The PDK used here is ASAP7 with modified .lib files: the timing, capacitance and power values were changed, while the .lef, .gds and wire RC files are unchanged. All results below are for the modified .lib, and differ from what the original PDK gives.

File: src/rtl/ofmap_ctrl.sv
// ofmap_ctrl: sequencer for the output-feature-map SRAM. It writes PE result vectors as 8-word
// blocks, then drains the buffer one word at a time onto a valid/ready stream toward the DMA.
//
// state   | meaning
// --------+--------------------------------------------------------------
// S_IDLE  | waiting for start; block count latched on start
// S_FILL  | accepting PE vectors, one 8-word burst write per handshake
// S_DRAIN | issuing single-word reads, streaming through a 2-entry FIFO
// S_DONE  | one-cycle done pulse, then back to idle
module ofmap_ctrl #(
    parameter int ADDR_BIT = 7
) (
    input  logic                CLK,
    input  logic                RST,
    input  logic                start,
    input  logic [ADDR_BIT-4:0] cfg_blocks_m1,
    input  logic                in_valid,
    output logic                in_ready,
    input  logic [31:0]         in_data [0:7],
    output logic                out_valid,
    input  logic                out_ready,
    output logic [31:0]         out_data,
    output logic                busy,
    output logic                done,
    output logic [ADDR_BIT-1:0] sram_addr,
    output logic                sram_en,
    output logic                sram_we,
    output logic [31:0]         sram_di [0:7],
    input  logic [31:0]         sram_do
);

    localparam int BLK_W = ADDR_BIT - 3;
    localparam int NB_W  = ADDR_BIT - 2;
    localparam int CNT_W = ADDR_BIT + 1;

    localparam logic [NB_W-1:0]     NB_ONE    = 1;
    localparam logic [BLK_W-1:0]    BLK_ONE   = 1;
    localparam logic [CNT_W-1:0]    CNT_ONE   = 1;
    localparam logic [ADDR_BIT-1:0] BLK_WORDS = 8;

    typedef enum logic [1:0] {
        S_IDLE  = 2'd0,
        S_FILL  = 2'd1,
        S_DRAIN = 2'd2,
        S_DONE  = 2'd3
    } state_t;

    state_t r_state;
    state_t w_next;

    logic [BLK_W-1:0]    r_blk_m1;
    logic [BLK_W-1:0]    r_blk_cnt;
    logic [ADDR_BIT-1:0] r_wptr;
    logic [CNT_W-1:0]    r_rptr;
    logic [CNT_W-1:0]    r_pop_cnt;
    logic                r_pend;
    logic [1:0]          r_occ;
    logic [31:0]         r_head;
    logic [31:0]         r_tail;

    logic [NB_W-1:0]  w_nblk;
    logic [CNT_W-1:0] w_nwords;
    logic [CNT_W-1:0] w_last_word;
    logic             w_wr_hs;
    logic             w_pop;
    logic             w_push;
    logic [2:0]       w_lvl;
    logic             w_issue;

    assign w_nblk      = {1'b0, r_blk_m1} + NB_ONE;
    assign w_nwords    = {w_nblk, 3'b000};
    assign w_last_word = w_nwords - CNT_ONE;

    assign out_valid = (r_occ != 2'd0);
    assign out_data  = r_head;

    assign w_wr_hs = (r_state == S_FILL) && in_valid && !RST;
    assign w_pop   = out_valid && out_ready;
    assign w_push  = r_pend;

    // Buffered-plus-in-flight level after this cycle's pop; a new read must keep it within 2.
    assign w_lvl   = {1'b0, r_occ} + {2'b00, r_pend} - {2'b00, w_pop};
    assign w_issue = (r_state == S_DRAIN) && !RST && (r_rptr < w_nwords) && (w_lvl < 3'd2);

    always_ff @(posedge CLK) begin
        if (RST) begin
            r_state <= S_IDLE;
        end else begin
            r_state <= w_next;
        end
    end

    always_comb begin
        w_next = r_state;
        case (r_state)
            S_IDLE: begin
                if (start) begin
                    w_next = S_FILL;
                end
            end
            S_FILL: begin
                if (in_valid && (r_blk_cnt == r_blk_m1)) begin
                    w_next = S_DRAIN;
                end
            end
            S_DRAIN: begin
                if (w_pop && (r_pop_cnt == w_last_word)) begin
                    w_next = S_DONE;
                end
            end
            S_DONE: begin
                w_next = S_IDLE;
            end
            default: begin
                w_next = S_IDLE;
            end
        endcase
    end

    always_comb begin
        in_ready  = 1'b0;
        sram_we   = 1'b0;
        sram_en   = 1'b0;
        sram_addr = '0;
        busy      = 1'b1;
        done      = 1'b0;
        case (r_state)
            S_IDLE: begin
                busy = 1'b0;
            end
            S_FILL: begin
                in_ready  = !RST;
                sram_we   = w_wr_hs;
                sram_addr = r_wptr;
            end
            S_DRAIN: begin
                sram_en = w_issue;
                if (w_issue) begin
                    sram_addr = r_rptr[ADDR_BIT-1:0];
                end
            end
            S_DONE: begin
                done = 1'b1;
            end
            default: begin
                busy = 1'b0;
            end
        endcase
    end

    always_comb begin
        for (int k = 0; k < 8; k++) begin
            sram_di[k] = in_data[k];
        end
    end

    always_ff @(posedge CLK) begin
        if (RST) begin
            r_blk_m1  <= '0;
            r_blk_cnt <= '0;
            r_wptr    <= '0;
            r_rptr    <= '0;
            r_pop_cnt <= '0;
            r_pend    <= 1'b0;
        end else begin
            r_pend <= w_issue;
            case (r_state)
                S_IDLE: begin
                    if (start) begin
                        r_blk_m1  <= cfg_blocks_m1;
                        r_blk_cnt <= '0;
                        r_wptr    <= '0;
                        r_rptr    <= '0;
                        r_pop_cnt <= '0;
                    end
                end
                S_FILL: begin
                    if (in_valid) begin
                        r_wptr    <= r_wptr + BLK_WORDS;
                        r_blk_cnt <= r_blk_cnt + BLK_ONE;
                    end
                end
                S_DRAIN: begin
                    if (w_issue) begin
                        r_rptr <= r_rptr + CNT_ONE;
                    end
                    if (w_pop) begin
                        r_pop_cnt <= r_pop_cnt + CNT_ONE;
                    end
                end
                default: begin
                end
            endcase
        end
    end

    // Shift-style FIFO: r_head is always the word on out_data, so it holds while stalled.
    always_ff @(posedge CLK) begin
        if (RST) begin
            r_occ  <= 2'd0;
            r_head <= '0;
            r_tail <= '0;
        end else begin
            case ({w_push, w_pop})
                2'b10: begin
                    if (r_occ == 2'd0) begin
                        r_head <= sram_do;
                    end else begin
                        r_tail <= sram_do;
                    end
                    r_occ <= r_occ + 2'd1;
                end
                2'b01: begin
                    if (r_occ == 2'd2) begin
                        r_head <= r_tail;
                    end
                    r_occ <= r_occ - 2'd1;
                end
                2'b11: begin
                    if (r_occ == 2'd2) begin
                        r_head <= r_tail;
                        r_tail <= sram_do;
                    end else begin
                        r_head <= sram_do;
                    end
                end
                default: begin
                end
            endcase
        end
    end

endmodule

File: config.mk
export PLATFORM = asap7
export DESIGN_NAME = ofmap_ctrl
export DESIGN_NICKNAME = d
export VERILOG_FILES = /design/src/rtl/ofmap_ctrl.sv
export SDC_FILE = /design/constraint.sdc
export NUM_CORES = 1
export LEC_CHECK = 0
export BC_NLDM_LIB_FILES = /design/modified/asap7sc7p5t_AO_RVT_FF_nldm_211120.lib /design/modified/asap7sc7p5t_INVBUF_RVT_FF_nldm_220122.lib /design/modified/asap7sc7p5t_OA_RVT_FF_nldm_211120.lib /design/modified/asap7sc7p5t_SIMPLE_RVT_FF_nldm_211120.lib /design/modified/asap7sc7p5t_SEQ_RVT_FF_nldm_220123.lib
export BUFFER_PORTS_ARGS = -buffer_cell BUFx2_ASAP7_75t_R
export CAP_MARGIN = 20
export CORE_AREA = 1 1 19.5 19.7
export CORNER = BC
export CTS_CLUSTER_SIZE = 40
export DETAILED_ROUTE_END_ITERATION = 7
export DIE_AREA = 0 0 20.5 20.7
export SLEW_MARGIN = 20
export SYNTH_ARGS = -nofsm -noshare
export SYNTH_HDL_FRONTEND = slang
export SYNTH_SLANG_ARGS = --single-unit
File: constraint.sdc
# times in ps, capacitances in fF
create_clock -name CLK -period 500 [get_ports CLK]
set_input_delay 150 -clock CLK [delete_from_list [all_inputs] [get_ports CLK]]
set_output_delay 150 -clock CLK [all_outputs]
set_load 1 [all_outputs]
File: asap7_excerpts/config.mk
# Excerpt of asap7/config.mk
# A value set with ?= is a default, which the design's own settings replace.
export DONT_USE_CELLS          = *x1p*_ASAP7* *xp*_ASAP7*
export DONT_USE_CELLS          += SDF* ICG*
export IO_PLACER_H             ?= M4
export IO_PLACER_V             ?= M5
export PLACE_DENSITY ?= 0.60
export MIN_ROUTING_LAYER       ?= M2
export MIN_CLK_ROUTING_LAYER   ?= M4
export MAX_ROUTING_LAYER       ?= M7
File: asap7_excerpts/tech.lef
# Excerpt of asap7/lef/asap7_tech_1x_201209.lef
LAYER M1
  TYPE ROUTING ;
  DIRECTION VERTICAL ;
  PITCH 0.036 ;
  WIDTH 0.018 ;
END M1
LAYER M2
  TYPE ROUTING ;
  DIRECTION HORIZONTAL ;
  WIDTH 0.018 ;
  PITCH 0.045 0.036 ;
END M2
LAYER M3
  TYPE ROUTING ;
  DIRECTION VERTICAL ;
  PITCH 0.036 ;
  WIDTH 0.018 ;
END M3
LAYER M4
  TYPE ROUTING ;
  DIRECTION HORIZONTAL ;
  PITCH 0.048 ;
  WIDTH 0.024 ;
END M4
LAYER M5
  TYPE ROUTING ;
  DIRECTION VERTICAL ;
  PITCH 0.048 ;
  WIDTH 0.024 ;
END M5
LAYER M6
  TYPE ROUTING ;
  DIRECTION HORIZONTAL ;
  PITCH 0.064 ;
  WIDTH 0.032 ;
END M6
LAYER M7
  TYPE ROUTING ;
  DIRECTION VERTICAL ;
  PITCH 0.064 ;
  WIDTH 0.032 ;
  TYPE ROUTING ;
  DIRECTION VERTICAL ;
END M7
# Excerpt of asap7/lef/asap7sc7p5t_28_R_1x_220121a.lef
SITE asap7sc7p5t
  CLASS CORE ;
  SIZE 0.054 BY 0.270 ;
END asap7sc7p5t
File: asap7_excerpts/setRC.tcl
# Excerpt of asap7/setRC.tcl
# kohm/um and fF/um, for estimates until the routed wires are extracted.
set_layer_rc -layer M2 -resistance 4.62311E-02 -capacitance 1.84542E-01
set_layer_rc -layer M3 -resistance 3.63251E-02 -capacitance 1.53955E-01
set_layer_rc -layer M4 -resistance 2.03083E-02 -capacitance 1.89434E-01
set_layer_rc -layer M5 -resistance 1.93005E-02 -capacitance 1.71593E-01
set_layer_rc -layer M6 -resistance 1.18619E-02 -capacitance 1.76146E-01
set_layer_rc -layer M7 -resistance 1.25311E-02 -capacitance 1.47030E-01
set_wire_rc -signal -resistance 3.23151E-02 -capacitance 1.73323E-01
set_wire_rc -clock -resistance 5.13971E-02 -capacitance 1.44549E-01
File: asap7_excerpts/modified/cells.lib
/* modified .lib: these are not the original PDK's values */
/* Excerpt of the modified library that the flow read. It holds, for a selection of cell families,
   the type with the most instances after synthesis of run 1. Some cells of the worst setup path
   after layout of run 1 are included. Some of that path's arcs have their delay table, with only
   the index points near the path's slews and loads. Of an arc's conditions, only those that set its
   delay on the path are kept. The other tables are samples, cut to their first index points. All
   files have the units and conditions of the first. Other cells, attributes and tables are omitted.
   */
/* /design/modified/asap7sc7p5t_AO_RVT_FF_nldm_211120.lib (modified) */
library (asap7sc7p5t_AO_RVT_FF_nldm_211120) {
  delay_model : table_lookup;
  capacitive_load_unit (1,ff);
  leakage_power_unit : "1pW";
  time_unit : "1ps";
  voltage_unit : "1V";
  nom_voltage : 0.77;
  lu_table_template (delay_template_7x7_x1) {
    variable_1 : input_net_transition;
    variable_2 : total_output_net_capacitance;
  }
  cell (AO21x1_ASAP7_75t_R) {
    area : 0.08748;
    leakage_power () {
      value : 66.4322;
    }
    pin (Y) {
      direction : output;
      function : "(A1 * A2) + (B)";
      timing () {
        related_pin : "A1";
        timing_sense : positive_unate;
        timing_type : combinational;
        cell_rise (delay_template_7x7_x1) {
          index_1 ("5, 10");
          index_2 ("0.72, 1.44, 2.88");
          values ( \
            "13.0438, 15.4501, 19.7602", \
            "13.9726, 16.3828, 20.6872" \
          );
        }
      }
    }
    pin (A1) {
      direction : input;
      capacitance : 0.576607;
    }
    pin (A2) {
      direction : input;
      capacitance : 0.589781;
    }
    pin (B) {
      direction : input;
      capacitance : 0.590051;
    }
  }
}
/* /design/modified/asap7sc7p5t_INVBUF_RVT_FF_nldm_220122.lib (modified) */
library (asap7sc7p5t_INVBUF_RVT_FF_nldm_211120) {
  lu_table_template (delay_template_7x7_x1) {
    variable_1 : input_net_transition;
    variable_2 : total_output_net_capacitance;
  }
  power_lut_template (power_template_7x7_x1) {
    variable_1 : input_transition_time;
    variable_2 : total_output_net_capacitance;
  }
  cell (BUFx2_ASAP7_75t_R) {
    area : 0.0729;
    leakage_power () {
      value : 92.1973;
    }
    pin (Y) {
      direction : output;
      function : "A";
      internal_power () {
        related_pin : "A";
        rise_power (power_template_7x7_x1) {
          index_1 ("5, 10");
          index_2 ("1.44, 2.88");
          values ( \
            "0.234319, 0.245013", \
            "0.227306, 0.236617" \
          );
        }
      }
    }
    pin (A) {
      direction : input;
      capacitance : 0.640517;
    }
  }
  cell (BUFx3_ASAP7_75t_R) {
    area : 0.08748;
    pin (Y) {
      direction : output;
      function : "A";
      timing () {
        related_pin : "A";
        timing_sense : positive_unate;
        timing_type : combinational;
        cell_rise (delay_template_7x7_x1) {
          index_1 ("20, 40, 80");
          index_2 ("1.44, 2.88");
          values ( \
            "22.7887, 25.1928", \
            "27.9317, 30.425", \
            "34.5744, 37.2354" \
          );
        }
      }
    }
    pin (A) {
      direction : input;
      capacitance : 0.769799;
    }
  }
  cell (BUFx6f_ASAP7_75t_R) {
    area : 0.1458;
    pin (Y) {
      direction : output;
      function : "A";
      timing () {
        related_pin : "A";
        timing_sense : positive_unate;
        timing_type : combinational;
        cell_fall (delay_template_7x7_x1) {
          index_1 ("5, 10, 20, 40");
          index_2 ("2.88, 5.76");
          values ( \
            "16.7934, 19.1419", \
            "19.2457, 21.5771", \
            "23.6745, 26.042", \
            "30.0308, 32.5296" \
          );
        }
      }
    }
    pin (A) {
      direction : input;
      capacitance : 1.47981;
    }
  }
  cell (INVx1_ASAP7_75t_R) {
    area : 0.04374;
    leakage_power () {
      value : 19.8959;
    }
    pin (Y) {
      direction : output;
      function : "!A";
      timing () {
        related_pin : "A";
        timing_sense : negative_unate;
        timing_type : combinational;
        cell_rise (delay_template_7x7_x1) {
          index_1 ("5, 10");
          index_2 ("0.72, 1.44, 2.88");
          values ( \
            "6.69248, 9.2372, 14.2202", \
            "8.59699, 11.4041, 16.3647" \
          );
        }
      }
    }
    pin (A) {
      direction : input;
      capacitance : 0.574321;
    }
  }
}
/* /design/modified/asap7sc7p5t_OA_RVT_FF_nldm_211120.lib (modified) */
library (asap7sc7p5t_OA_RVT_FF_nldm_211120) {
  lu_table_template (delay_template_7x7_x1) {
    variable_1 : input_net_transition;
    variable_2 : total_output_net_capacitance;
  }
  power_lut_template (power_template_7x7_x1) {
    variable_1 : input_transition_time;
    variable_2 : total_output_net_capacitance;
  }
  cell (OA211x2_ASAP7_75t_R) {
    area : 0.11664;
    leakage_power () {
      value : 85.6986;
    }
    pin (Y) {
      direction : output;
      function : "(A1 * B * C) + (A2 * B * C)";
      internal_power () {
        related_pin : "C";
        when : "(!A1 * A2 * B)";
        rise_power (power_template_7x7_x1) {
          index_1 ("5, 10, 20");
          index_2 ("1.44, 2.88, 5.76");
          values ( \
            "0.24429, 0.250676, 0.260505", \
            "0.242024, 0.248194, 0.258109", \
            "0.239212, 0.244425, 0.247465" \
          );
        }
      }
    }
    pin (A1) {
      direction : input;
      capacitance : 0.589871;
    }
    pin (A2) {
      direction : input;
      capacitance : 0.621757;
    }
    pin (B) {
      direction : input;
      capacitance : 0.476349;
    }
    pin (C) {
      direction : input;
      capacitance : 0.487514;
    }
  }
  cell (OAI22x1_ASAP7_75t_R) {
    area : 0.1458;
    pin (Y) {
      direction : output;
      function : "(!A1 * !A2) + (!B1 * !B2)";
      timing () {
        related_pin : "A2";
        timing_sense : negative_unate;
        timing_type : combinational;
        when : "(!A1 * B1 * !B2)";
        cell_rise (delay_template_7x7_x1) {
          index_1 ("10, 20");
          index_2 ("0.72, 1.44, 2.88");
          values ( \
            "9.49123, 11.6001, 15.713", \
            "11.8772, 14.5907, 19.0628" \
          );
        }
      }
    }
    pin (A1) {
      direction : input;
      capacitance : 1.30543;
    }
    pin (A2) {
      direction : input;
      capacitance : 1.45536;
    }
    pin (B1) {
      direction : input;
      capacitance : 1.20379;
    }
    pin (B2) {
      direction : input;
      capacitance : 1.36169;
    }
  }
}
/* /design/modified/asap7sc7p5t_SIMPLE_RVT_FF_nldm_211120.lib (modified) */
library (asap7sc7p5t_SIMPLE_RVT_FF_nldm_250407) {
  lu_table_template (delay_template_7x7) {
    variable_1 : input_net_transition;
    variable_2 : total_output_net_capacitance;
  }
  cell (AND2x2_ASAP7_75t_R) {
    area : 0.08748;
    cell_leakage_power : 64.8865;
    leakage_power () {
      value : 64.8865;
    }
    pin (Y) {
      direction : output;
      function : "(A * B)";
      timing () {
        related_pin : "A";
        timing_sense : positive_unate;
        timing_type : combinational;
        cell_rise (delay_template_7x7) {
          index_1 ("5, 10, 20");
          index_2 ("1.44, 2.88, 5.76");
          values ( \
            "14.8064, 17.3417, 21.7151", \
            "15.7947, 18.3276, 22.6952", \
            "17.5584, 20.1048, 24.4853" \
          );
        }
      }
    }
    pin (A) {
      direction : input;
      capacitance : 0.672977;
    }
    pin (B) {
      direction : input;
      capacitance : 0.686643;
    }
  }
  cell (NAND2x1_ASAP7_75t_R) {
    area : 0.08748;
    cell_leakage_power : 54.7671;
    leakage_power () {
      value : 54.7671;
    }
    pin (Y) {
      direction : output;
      function : "(!A) + (!B)";
      timing () {
        related_pin : "A";
        timing_sense : negative_unate;
        timing_type : combinational;
        cell_rise (delay_template_7x7) {
          index_1 ("5, 10, 20");
          index_2 ("0.72, 1.44, 2.88");
          values ( \
            "7.057, 8.87905, 12.4209", \
            "8.54852, 10.3815, 13.9474", \
            "11.1878, 13.3687, 17.0752" \
          );
        }
      }
    }
    pin (A) {
      direction : input;
      capacitance : 1.08977;
    }
    pin (B) {
      direction : input;
      capacitance : 1.09136;
    }
  }
  cell (NOR2x1_ASAP7_75t_R) {
    area : 0.08748;
    cell_leakage_power : 35.7809;
    leakage_power () {
      value : 35.7809;
    }
    pin (Y) {
      direction : output;
      function : "(!A * !B)";
      timing () {
        related_pin : "A";
        timing_sense : negative_unate;
        timing_type : combinational;
        cell_rise (delay_template_7x7) {
          index_1 ("5, 10");
          index_2 ("0.72, 1.44, 2.88");
          values ( \
            "8.3746, 10.7062, 15.2666", \
            "9.87886, 12.2849, 16.8681" \
          );
        }
      }
    }
    pin (A) {
      direction : input;
      capacitance : 0.99139;
    }
    pin (B) {
      direction : input;
      capacitance : 1.00481;
    }
  }
  cell (OR2x2_ASAP7_75t_R) {
    area : 0.08748;
    pin (Y) {
      direction : output;
      function : "(A) + (B)";
      timing () {
        related_pin : "A";
        timing_sense : positive_unate;
        timing_type : combinational;
        cell_fall (delay_template_7x7) {
          index_1 ("20, 40");
          index_2 ("5.76, 11.52, 23.04");
          values ( \
            "41.4855, 52.7725, 74.0412", \
            "47.1538, 58.5618, 79.8857" \
          );
        }
      }
    }
    pin (A) {
      direction : input;
      capacitance : 0.683202;
    }
    pin (B) {
      direction : input;
      capacitance : 0.68073;
    }
  }
  cell (OR3x1_ASAP7_75t_R) {
    area : 0.08748;
    cell_leakage_power : 44.4121;
    leakage_power () {
      value : 44.4121;
    }
    pin (Y) {
      direction : output;
      function : "(A) + (B) + (C)";
    }
    pin (A) {
      direction : input;
      capacitance : 0.777897;
    }
    pin (B) {
      direction : input;
      capacitance : 0.729693;
    }
    pin (C) {
      direction : input;
      capacitance : 0.769059;
    }
  }
  cell (OR4x1_ASAP7_75t_R) {
    area : 0.10206;
    pin (Y) {
      direction : output;
      function : "(A) + (B) + (C) + (D)";
      timing () {
        related_pin : "A";
        timing_sense : positive_unate;
        timing_type : combinational;
        cell_fall (delay_template_7x7) {
          index_1 ("10, 20, 40");
          index_2 ("0.72, 1.44, 2.88");
          values ( \
            "35.4886, 39.9795, 47.3095", \
            "39.7079, 44.177, 51.4995", \
            "47.3167, 51.9433, 59.3975" \
          );
        }
      }
      timing () {
        related_pin : "D";
        timing_sense : positive_unate;
        timing_type : combinational;
        cell_fall (delay_template_7x7) {
          index_1 ("5, 10, 20");
          index_2 ("0.72, 1.44, 2.88");
          values ( \
            "39.7447, 44.234, 51.5769", \
            "40.9849, 45.4709, 52.806", \
            "43.3346, 47.8329, 55.1677" \
          );
        }
      }
    }
    pin (A) {
      direction : input;
      capacitance : 0.781747;
    }
    pin (B) {
      direction : input;
      capacitance : 0.730238;
    }
    pin (C) {
      direction : input;
      capacitance : 0.728677;
    }
    pin (D) {
      direction : input;
      capacitance : 0.750227;
    }
  }
  cell (XOR2x2_ASAP7_75t_R) {
    area : 0.16038;
    cell_leakage_power : 129.33;
    leakage_power () {
      value : 129.33;
    }
    pin (Y) {
      direction : output;
      function : "(A * !B) + (!A * B)";
      timing () {
        related_pin : "A";
        timing_sense : non_unate;
        timing_type : combinational;
        cell_rise (delay_template_7x7) {
          index_1 ("5, 10");
          index_2 ("1.44, 2.88");
          values ( \
            "22.2974, 24.7928", \
            "23.7137, 26.2132" \
          );
        }
      }
    }
    pin (A) {
      direction : input;
      capacitance : 0.955993;
    }
    pin (B) {
      direction : input;
      capacitance : 1.03847;
    }
  }
}
/* /design/modified/asap7sc7p5t_SEQ_RVT_FF_nldm_220123.lib (modified) */
library (asap7sc7p5t_SEQ_RVT_FF_nldm_220123) {
  lu_table_template (delay_template_7x7) {
    variable_1 : input_net_transition;
    variable_2 : total_output_net_capacitance;
  }
  power_lut_template (passive_power_template_7x1) {
    variable_1 : input_transition_time;
  }
  cell (DFFHQNx1_ASAP7_75t_R) {
    area : 0.2916;
    leakage_power () {
      value : 120.558;
    }
    pin (QN) {
      direction : output;
      function : "IQN";
      timing () {
        related_pin : "CLK";
        timing_sense : non_unate;
        timing_type : rising_edge;
        cell_rise (delay_template_7x7) {
          index_1 ("5, 10");
          index_2 ("0.72, 1.44, 2.88");
          values ( \
            "44.894, 49.3246, 56.5688", \
            "46.986, 51.3637, 58.616" \
          );
        }
      }
    }
    pin (CLK) {
      direction : input;
      capacitance : 0.558551;
      internal_power () {
        when : "(!D * !QN)";
        fall_power (passive_power_template_7x1) {
          index_1 ("5, 10");
          values ( \
            "1.1314, 1.12227" \
          );
        }
      }
    }
    pin (D) {
      direction : input;
      capacitance : 0.664844;
    }
    ff (IQN,IQNN) {
      clocked_on : "CLK";
      next_state : "!D";
    }
  }
}
Results with the modified .lib:
-- After elaboration in Yosys (flattened, before gate mapping)
Index checks and enable logic that the tools add are counted.
- add/subtract/negate cells: 10
- multiply operators: 0
- divide/modulo/power cells: 0
- magnitude comparators: 2
- equality and inequality tests: 19
- shift operators: 0
- muxes and demuxes: 30
- bitwise gates (word level): 0
- reductions and logical operators: 24
- operator list (operator ; count):
    $mux 32 ; 5
    $pmux 32 s3 ; 1
    $pmux 32 s2 ; 1
    $pmux 8 s2 ; 2
    $pmux 7 s2 ; 2
    $mux 8 ; 3
    $mux 7 ; 3
    $reduce_and 3->1 ; 6
    $add 8x1->8 const B ; 2
    $ne 2x2->1 const B ; 8
    $eq 2x2->1 const B ; 5
    $reduce_bool 2->1 ; 5
    $eq 8x8->1 ; 1
    $logic_and 1x1->1 ; 8
    $lt 8x8->1 ; 1
    $mux 4 ; 2
    $pmux 2 s4 ; 1
    $pmux 4 s2 ; 1
    $sub 8x1->8 const B ; 1
    $add 7x4->7 const B ; 1
    $mux 2 ; 3
    $add 4x1->5 const B ; 1
    $mux 1 ; 5
    $add 4x1->4 const B ; 1
    13 further kinds ; 16
- flip-flop bits (word level): 100
- latch bits: 0
- bits in writable memories: 0
- memory bits (read-only): 0
- output and inout port bits: 301
- memories: 0

-- Depth between registers and ports, before layout
Gate-level depths: netlist of run 1.
- word-level depth: 7
- gate-level depth with buffers: 8
- gate-level depth less buffers: 6

-- Worst setup path after synthesis of run 1
Ideal clock, no wire load.
- path kind: in2out
- start point: input port RST
- end point: output port sram_addr[3]
- data arrival time: 347.9 ps
- required time: 350.0 ps
- slack: 2.1 ps
- stages on the path: 7
- cell sequence: BUFx6f > OR4x1 > OR4x1 > OR2x2 > BUFx6f > INVx5 > AO32x2
- word-level cells in the longest chain between the ends: 6
- ends and longest elaborated chain (what ; line ; RTL):
    start: declaration ; 14 ; input logic RST,
    $logic_not 1->1 ; 83 ; assign w_issue = (r_state == S_DRAIN) && !RST && (r_rptr < w_nwords) && (w_lvl < 3'd2);
    $logic_and 1x1->1 (3 in series) ; 83 ;
    $mux 7 ; 138 ; if (w_issue) begin
    $pmux 7 s2 ; 127 ; case (r_state)
    end: declaration ; 25 ; output logic [ADDR_BIT-1:0] sram_addr,
Every way passes these cells.

-- Worst setup path in the final report of run 1
- start point: input port RST
- end point: output port sram_addr[4]
Same word-level chain as after synthesis.

-- Use of the excerpt's cells after synthesis of run 1
- instances and area (cell ; count ; total area (um^2)):
    BUFx2 ; 289 ; 21.068
    DFFHQNx1 ; 97 ; 28.285
    OA211x2 ; 75 ; 8.748
    NAND2x1 ; 74 ; 6.474
    INVx1 ; 55 ; 2.406
    NOR2x1 ; 44 ; 3.849
    AND2x2 ; 13 ; 1.137
    OR3x1 ; 12 ; 1.050
    XOR2x2 ; 8 ; 1.283
    OR4x1 ; 8 ; 0.816
    AO21x1 ; 7 ; 0.612
    OR2x2 ; 6 ; 0.525
    OAI22x1 ; 3 ; 0.437
    BUFx6f ; 2 ; 0.292
    BUFx3 ; 2 ; 0.175
    other types (14) ; 84 ; 9.112
    total ; 779 ; 86.270

-- Cell delays on the worst setup path of the routed design of run 1
Extracted parasitics: loads include the wires, and delays are computed at the effective capacitance, not at the whole load.
- path kind: in2out
- arrival at the input port: 150.0 ps
- arc by arc (cell ; timing arc ; edge in and out ; wire delay to the input (ps) ; input transition (ps) ; fanout ; load (fF) ; cell delay (ps)):
    BUFx6f ; A -> Y ; fall -> fall ; 0.1 ; 0.3 ; 2 ; 1.83 ; 13.6
    OR4x1 ; D -> Y ; fall -> fall ; 0.1 ; 6.9 ; 1 ; 1.02 ; 42.1
    OR4x1 ; A -> Y ; fall -> fall ; 0.1 ; 18.0 ; 2 ; 1.70 ; 44.6
    OR2x2 ; A -> Y ; fall -> fall ; 0.2 ; 23.7 ; 3 ; 6.92 ; 44.2
    BUFx6f ; A -> Y ; fall -> fall ; 1.3 ; 35.4 ; 3 ; 4.21 ; 29.6
    OAI22x1 ; A2 -> Y ; fall -> rise ; 0.4 ; 11.8 ; 1 ; 1.10 ; 11.1
    BUFx3 ; A -> Y ; rise -> rise ; 0.2 ; 27.0 ; 1 ; 1.15 ; 24.1
- data arrival time: 361.8 ps
- required time: 350.0 ps
- slack: -11.8 ps

Results with the modified .lib:
==> results of run 1 <==
[area by class of cell]
cell class / instances / area [sq um] / area share
clock inverters: 6 / 0.714 / 0.00903
clock buffers: 9 / 0.919 / 0.0116
flip-flops and latches: 97 / 28.3 / 0.358
inverters: 57 / 2.61 / 0.0330
multi-input cells: 332 / 34.0 / 0.430
well taps: 136 / 3.97 / 0.0501
repair buffers: 105 / 8.54 / 0.108
[where the power goes]
group	internal (W)	total [W]	switching (W)
Clock	0.0000593	0.000172	0.000113
Combinational	0.0000315	0.0000622	0.0000307
Sequential	0.000462	0.000468	0.00000560
Total	0.000553	0.000702	0.000149
[Yosys cell counts (all sizes together)]
master    n  area [sq um]
AOI22     1         0.146
OR4       8         0.816
OAI21    11          1.28
OAI22     3         0.437
AO21      7         0.612
OA211    75          8.75
NAND2    74          6.47
INV      57          2.58
AND2     13          1.14
OR3      12          1.05
OR2       6         0.525
XOR2      8          1.28
OA222     2         0.350
BUF     293          21.5
AOI21     4         0.467
AOI211    1         0.175
DFFHQN   97          28.3
AND3     13          1.14
XNOR2     3         0.481
AO32      3         0.379
AO22      1         0.131
AND4      1         0.102
OA21     42          4.29
NOR2     44          3.85
[logic make-up (layout without fill, tap and decap cells)]
logic type                after synthesis  count (layout)
AOI/OAI and AO/OA                     150             150
xor gates and xnor gates               11              11
DFF                                    97              97
and+or+nand+nor                       171             171
buffers and inverters                 350             177
[per-stage QoR]
step           utilization  hold WS, ps
4_1_cts              0.233         50.8
6_report             0.233         50.2
3_3_place_gp         0.226         48.1
5_1_grt              0.233         53.0
2_1_floorplan            -         44.7
3_5_place_dp         0.226         47.8
[how the worst max path moves through the flow]
stage / from / slack [ps] / depth (start not counted) / endpoint
final: RST / -12 / 7 / sram_addr[4]
after global routing: RST / -17 / 7 / sram_addr[4]
after CTS: RST / -12 / 7 / sram_addr[4]
after detailed placement: RST / -17 / 7 / sram_addr[4]
after global placement: RST / -19 / 7 / sram_addr[4]
after floorplan: RST / 2 / 7 / sram_addr[3]
[metal layers]
| metal | routed length [microns] | vias up | track usage |
|---|---|---|---|
| M7 | 0 | - | 0 |
| M6 | 60 | 0 | 0.0218 |
| M5 | 122 | 134 | 0.0197 |
| M4 | 227 | 425 | 0.0304 |
| M3 | 627 | 225 | 0.0724 |
| M2 | 639 | 2546 | 0.0978 |
| M1 | - | 1921 | - |
[state kept, by name (all words and copies together), names as in the netlist]
register,count
out_data,32
r_blk_cnt,4
r_blk_m1,4
r_occ,2
r_pend,1
r_pop_cnt,8
r_rptr,8
r_state,2
r_tail,32
r_wptr,4
[layout by cell type, fill, tap and decap left out, drive strengths merged]
master	n
CKINVDC	1
OAI22	3
INV	62
AOI21	4
AOI211	1
DFFHQN	97
XNOR2	3
AO21	7
NAND2	74
AO22	1
OR2	6
AOI22	1
OR4	8
OA21	42
BUF	114
OA222	2
AND2	13
AND4	1
OA211	75
OR3	12
XOR2	8
NOR2	44
AO32	3
AND3	13
OAI21	11
[critical path: stages]
cell and delay (ps):
BUFx6f 14, OR4x1 42, OR4x1 45, OR2x2 44, BUFx6f 30, OAI22x1 11, BUFx3 24
[timing repair]
action                                  in CTS  in global routing
gates resized for setup                     16                  1
setup buffers                                4                  1
pin swaps                                    3                  4
endpoints found under the setup margin       8                  7
==> results.txt, run 1 <==
WL/cell: 2.26 microns
Post-synthesis simple-gate area fraction: 0.175
H-tree Lvls: 3
Share of cells above drive strength 1: 0.462
Worst R2R Setup Slack: 188 ps
Final ANT Viol Nets: 0
Slew margin rel.: 0.371
Post-route cell area: 79.1 sq um
Starting Density: 0.254
Clock Sinks: 97
Failing checks: setup timing
Mapped cell area: 86.3 sq um
Fmax: 1950 MHz
CTS buffer count: 9
Syn_nets: 1,076
Gate Count Post-Synth: 779
Origin of the critical flop-to-flop path: r_occ[0]
Worst Path Max Fanout: 3
Vias in the first global route: 4,718
Largest family of logic cells by synthesized area: buffers and inverters
Worst Clk Skew: 5.80 ps
Worst-case clock buffer depth: 2
Post-DP HPWL: 1170 microns
Skew-Pair Late Insertion Delay: 78 ps
Netlist cell types: 29
Min Tclk post-route: 512 ps
# diodes: 0
Fillers: 1,467
Die X: 20.5 microns
Min-Delay Path Class: reg2reg
Final Non-Filler Cells: 742
Hold path endpoint: r_rptr[7]
CP Launch Type: input pin
Die Y: 20.7 microns
Grt ovf: 0
Vias/cell: 7.08
IO Port Bufs: 85
IO Pins: 598
Max Cap Violations: 0
WL final: 1680 microns
Actual slew at the worst max-slew pin: 201 ps
Setup TNS: -42.4 ps
Gpl congestion: 0.515
VDD IR max: 1840 uV
Global-route wire length before repair: 2440 microns
Yosys synthesis warning count: 1
Setup Crit Path Kind: in2out
Total chip power: 0.000702 W
Setup violations, final: 5
Final #Nets: 899
Hold Fails Final Rpt: 0
Adder-cell share of the synthesized area: 0
Beginning of the worst hold path: r_rptr[7]
CTS tree: built
Period utilization: 1.02
Register area share after synthesis: 0.328
RR Endpoint: out_data[9]
Post-synthesis xor/xnor area fraction: 0.0204
DRC: 0
Root Driver: BUFx4
Via count: 5,251
Arrival @ worst endpoint: 362 ps
First-pass iteration count of the detailed router: 3
Largest net degree at the start of global routing: 56
RSZ-0062 raised after global routing: yes
Clock transition at path regs: 33 ps
Cell row count: 68
CP Data Required Time: 350 ps
Compound-Gate Fraction of Synth Area: 0.197
Min-Delay Path Depth: 1
Critical Path Sink Type: primary output
Status: finished, violations left
Worst Reg-to-Reg Cells: 7
Number of cells after detailed placement: 722
# hold bufs at CTS: 0
PwrDens: 8880 nW/um^2
Final setup margin: -11.8 ps
Area Overhead vs Synth: -8.33%
Yosys reg bits: 97
Post-place instance area: 76.6 sq um
Leakage Power: 43.5 nW
Total core area: 339 sq um
Total Routing Usage GR: 0.0465
Number of DRC markers in iteration 0: 96
DIE AREA: 424 sq um
Syn_area_per_cell: 0.111 sq um
Slew Limit Fails: 0
Worst slack, placed: -17.2 ps
Power figures use the tool's default switching activity.
==> run 2, diff against run 1 <==
CORE_AREA = 1 1 19.4 19.6   (was 1 1 19.5 19.7)
DIE_AREA = 0 0 20.4 20.6   (was 0 0 20.5 20.7)
clock period = 610 ps   (was 500 ps; I/O delays follow)
Results with the modified .lib:
==> results.txt, run 2 (synthesis gave the netlist of run 1 again) <==
Status: finished, final reports clean
First-pass iteration count of the detailed router: 2
Final setup margin: 13.4 ps
Grt ovf: 0
Total core area: 337 sq um
# diodes: 0
Worst Path Max Fanout: 8
WL final: 1710 microns
Worst slack, placed: 12.9 ps
Sw power: 0.000121 W
CP Launch Type: input pin
Total Routing Usage GR: 0.0486
Setup violations, final: 0
Root Driver: BUFx4
Largest net degree at the start of global routing: 73
Skew-Pair Late Insertion Delay: 78 ps
Slew margin rel.: 0.297
Max Cap Violations: 0
Leakage Power: 41.4 nW
Setup Crit Path Kind: in2out
Vias/cell: 7.11
Share of cells above drive strength 1: 0.442
DRC: 0
Cell-internal power: 0.000451 W
Min Tclk post-route: 597 ps
Arrival @ worst endpoint: 414 ps
Cell row count: 68
Fmax: 1680 MHz
IO Port Bufs: 85
H-tree Lvls: 3
RSZ-0062 raised after global routing: no
Number of cells after detailed placement: 713
Worst Clk Skew: 5.89 ps
VDD IR max: 1300 uV
Hold Fails Final Rpt: 0
Slowest CP cell: OR2x2
Total chip power: 0.000573 W
CP Cell Sequence: BUFx2 -> OR4x1 -> OR4x1 -> OR2x2 -> INVx5 -> AO32x2 -> BUFx2
Global-route wire length before repair: 2540 microns
Period utilization: 0.978
IO Pins: 598
Die Y: 20.6 microns
Post-DP HPWL: 1190 microns
Leading cell type in the layout, fill and taps excluded: DFFHQNx1
Final Non-Filler Cells: 731
Gpl congestion: 0.509
Combinational power share: 0.084
CP bufs+invs: 3
Setup bufs post-CTS: 0
Actual slew at the worst max-slew pin: 225 ps
CTS tree: built
CP Data Required Time: 427 ps
Via count: 5,199
Most frequent cells in the layout: DFFHQNx1, BUFx2, OA211x2
Area Overhead vs Synth: -9.84%
Clock transition at path regs: 34 ps
Worst-case clock buffer depth: 2
Starting Density: 0.256
Slowest stage delay, CP: 57 ps
Number of DRC markers in iteration 0: 108
Part of the power in registers: 0.670
DIE AREA: 420 sq um
# hold bufs at CTS: 0
Slew Limit Fails: 0
Die X: 20.4 microns
Fin Hold WS: 50.5 ps
Cell family contributing the most delay on the critical path: simple AND/OR/NAND/NOR gates
# resized after CTS: 0
Sw frac: 0.212
Critical Path Sink Type: primary output
Setup TNS: 0 ps
Clk network pwr share: 0.246
PwrDens: 7360 nW/um^2
Min-Delay Path Class: reg2reg
Vias in the first global route: 4,763
WL/cell: 2.34 microns
Clock Sinks: 97
Final ANT Viol Nets: 0
Final #Nets: 887
CTS buffer count: 9
==> run 2: cell count changes in the layout (fill, tap and decap cells not counted) <==
cell / change
DFFHQNx2: -3
BUFx2: +9
NOR2x2: -2
INVx1: +1
BUFx3: -17
NOR2x1: +2
BUFx12: +1
INVx3: +2
DFFHQNx1: +3
BUFx6f: -6
BUFx16f: +1
INVx4: -2
==> run 2: cell type report <==
type	instances	area, sq um
Tap cell	136	3.97
Clock buffer	9	0.919
Fill cell	1475	259
Multi-Input combinational cell	332	33.9
Timing Repair Buffer	93	7.39
Inverter	57	2.60
Sequential cell	97	28.3
Clock inverter	7	0.744
==> run 2: worst register-to-register path, stage delays in order, from the launching register on <==
cell and delay [ps]:
DFFHQNx1 78, INVx1 28, AND2x2 23, OA21x2 47, BUFx12 58, BUFx16f 42, NAND2x1 24, OA211x2 22
OA21x2 17
==> run 2: worst paths after layout <==
kind / startpoint / end / slack, ps / cells past startpoint
min reg2reg: r_rptr[7] / r_rptr[7] / 50 / 1
min: r_rptr[7] / r_rptr[7] / 50 / 1
max: RST / sram_addr[3] / 13 / 7
max reg2reg: r_occ[0] / out_data[30] / 259 / 8
==> run 2: power groups by stage <==
| stage | Sequential, W | Clock (W) | Combinational, W |
|---|---|---|---|
| 2_1_floorplan | 0.000396 | 0 | 0.0000794 |
| 3_3_place_gp | 0.000398 | 0 | 0.0000484 |
| 3_5_place_dp | 0.000398 | 0 | 0.0000484 |
| 4_1_cts | 0.000384 | 0.000146 | 0.0000487 |
| 5_1_grt | 0.000384 | 0.000152 | 0.0000506 |
| 6_report | 0.000384 | 0.000141 | 0.0000480 |
==> run 2: per-stage QoR <==
step,utilization,cell area [sq um]
final,0.231,77.8
after global routing,0.231,77.8
after CTS,0.229,77.2
after detailed placement,0.224,75.6
after global placement,0.224,75.6
after floorplan,-,86.3
==> run 2: layer usage <==
metal / routed length (microns) / track usage / vias to the layer above
M6: 64 / 0.0246 / 4
M2: 652 / 0.102 / 2480
M5: 126 / 0.0203 / 140
M3: 603 / 0.0708 / 297
M1: - / - / 1898
M7: 0 / 0 / -
M4: 266 / 0.0373 / 380
==> run 3, diff against run 2 <==
clock period = 690 ps   (was 610 ps; I/O delays follow)
Results with the modified .lib:
==> results.txt, run 3 (synthesis gave the netlist of run 1 again) <==
Status: finished, final reports clean
DIE AREA: 420 sq um
Setup TNS: 0 ps
IO Port Bufs: 85
Slew Limit Fails: 0
Total core area: 337 sq um
Slew margin rel.: 0.313
Cell-internal power: 0.000403 W
Beginning of the worst hold path: r_rptr[7]
Clock Sinks: 97
Skew-Pair Late Insertion Delay: 78 ps
Largest net degree at the start of global routing: 73
# hold bufs at CTS: 0
Crit path from: RST
Root Driver: BUFx4
Hold Fails Final Rpt: 0
WL/cell: 2.34 microns
WL M2: 647 microns
Die Y: 20.6 microns
CP Data Required Time: 483 ps
Setup violations, final: 0
M4 routed WL: 273 microns
Min-Delay Path Class: reg2reg
CTS tree: built
H-tree Lvls: 3
IO Pins: 598
Leading cell type in the layout, fill and taps excluded: DFFHQNx1
Final #Nets: 884
Number of DRC markers in iteration 0: 106
CP Launch Type: input pin
Vias/cell: 7.18
Origin of the critical flop-to-flop path: r_occ[0]
# resized after CTS: 0
Final ANT Viol Nets: 0
Vias in the first global route: 4,657
Fin Hold WS: 50.2 ps
Post-DP HPWL: 1180 microns
Total Routing Usage GR: 0.0476
Actual slew at the worst max-slew pin: 220 ps
DRC: 0
Worst Clk Skew: 5.56 ps
Die X: 20.4 microns
First-pass iteration count of the detailed router: 3
Sw frac: 0.217
Clock transition at path regs: 34 ps
Fmax: 1550 MHz
Setup bufs post-CTS: 0
Critical Path Sink Type: primary output
Setup Crit Path Kind: in2out
VDD IR max: 1230 uV
RSZ-0062 raised after global routing: no
WL final: 1710 microns
Most frequent cells in the layout: DFFHQNx1, BUFx2, OA211x2
RR Endpoint: r_tail[27]
Sw power: 0.000111 W
PwrDens: 6620 nW/um^2
Clk network pwr share: 0.258
Cell row count: 68
Gpl congestion: 0.514
Period utilization: 0.938
# diodes: 0
Share of cells above drive strength 1: 0.441
Worst Path Max Fanout: 8
Leakage Power: 40.5 nW
M3 Wirelength: 596 microns
Starting Density: 0.256
Worst-case clock buffer depth: 2
Area Overhead vs Synth: -9.95%
Via count: 5,228
Part of the power in registers: 0.659
Max Cap Violations: 0
Min-Delay Path Depth: 1
Grt ovf: 0
Worst R2R Setup Slack: 333 ps
CTS buffer count: 9
Combinational power share: 0.082
Global-route wire length before repair: 2480 microns
Worst Reg-to-Reg Cells: 6
Arrival @ worst endpoint: 440 ps
Hold path endpoint: r_rptr[7]
Min Tclk post-route: 647 ps
## run 3: power by group through the flow
| stage | Combinational (W) | Clock, W | Sequential [W] |
|---|---|---|---|
| final | 0.0000424 | 0.000133 | 0.000339 |
| after global routing | 0.0000445 | 0.000143 | 0.000340 |
| after CTS | 0.0000426 | 0.000136 | 0.000339 |
| after detailed placement | 0.0000425 | 0 | 0.000352 |
| after global placement | 0.0000425 | 0 | 0.000352 |
| after floorplan | 0.0000702 | 0 | 0.000350 |
## run 3: stage by stage
step                      cell area, sq um  worst slack, ps  power, W  std cells  utilization
after detailed placement              75.5             44.6  0.000395        712        0.224
after CTS                             77.7             43.5  0.000518        728        0.230
after global placement                75.5             45.7  0.000395        712        0.224
after floorplan                       86.3             78.1  0.000421        779            -
final                                 77.7             42.8  0.000515        728        0.230
after global routing                  77.7             36.8  0.000527        728        0.230
## run 3: worst max path at each step
stage | endpoint | slack (ps)
global placement | sram_addr[3] | 46
floorplan | sram_addr[3] | 78
detailed placement | sram_addr[3] | 45
finish | sram_addr[3] | 43
global route | sram_addr[3] | 37
CTS | sram_addr[3] | 44
## run 3: critical path, cell delays in order
cell and delay [ps]:
BUFx2 18, OR4x1 43, OR4x1 51, OR2x2 58, INVx5 14, AO32x2 24, BUFx2 20
## run 3: final cells by class
class	count	area (sq um)
clock buffers	9	0.919
flip-flops and latches	97	28.3
fillers	1451	259
repair buffers	90	6.75
inverters	57	2.60
clock inverters	7	1.28
multi-input cells	332	33.9
well taps	136	3.97
## run 3: per-layer routing
layer | track usage | up-vias | share of wire
M3 | 0.0692 | 296 | 0.35
M6 | 0.0246 | 6 | 0.036
M4 | 0.0373 | 374 | 0.16
M1 | - | 1892 | -
M7 | 0 | - | 0
M5 | 0.0204 | 138 | 0.074
M2 | 0.0989 | 2522 | 0.38
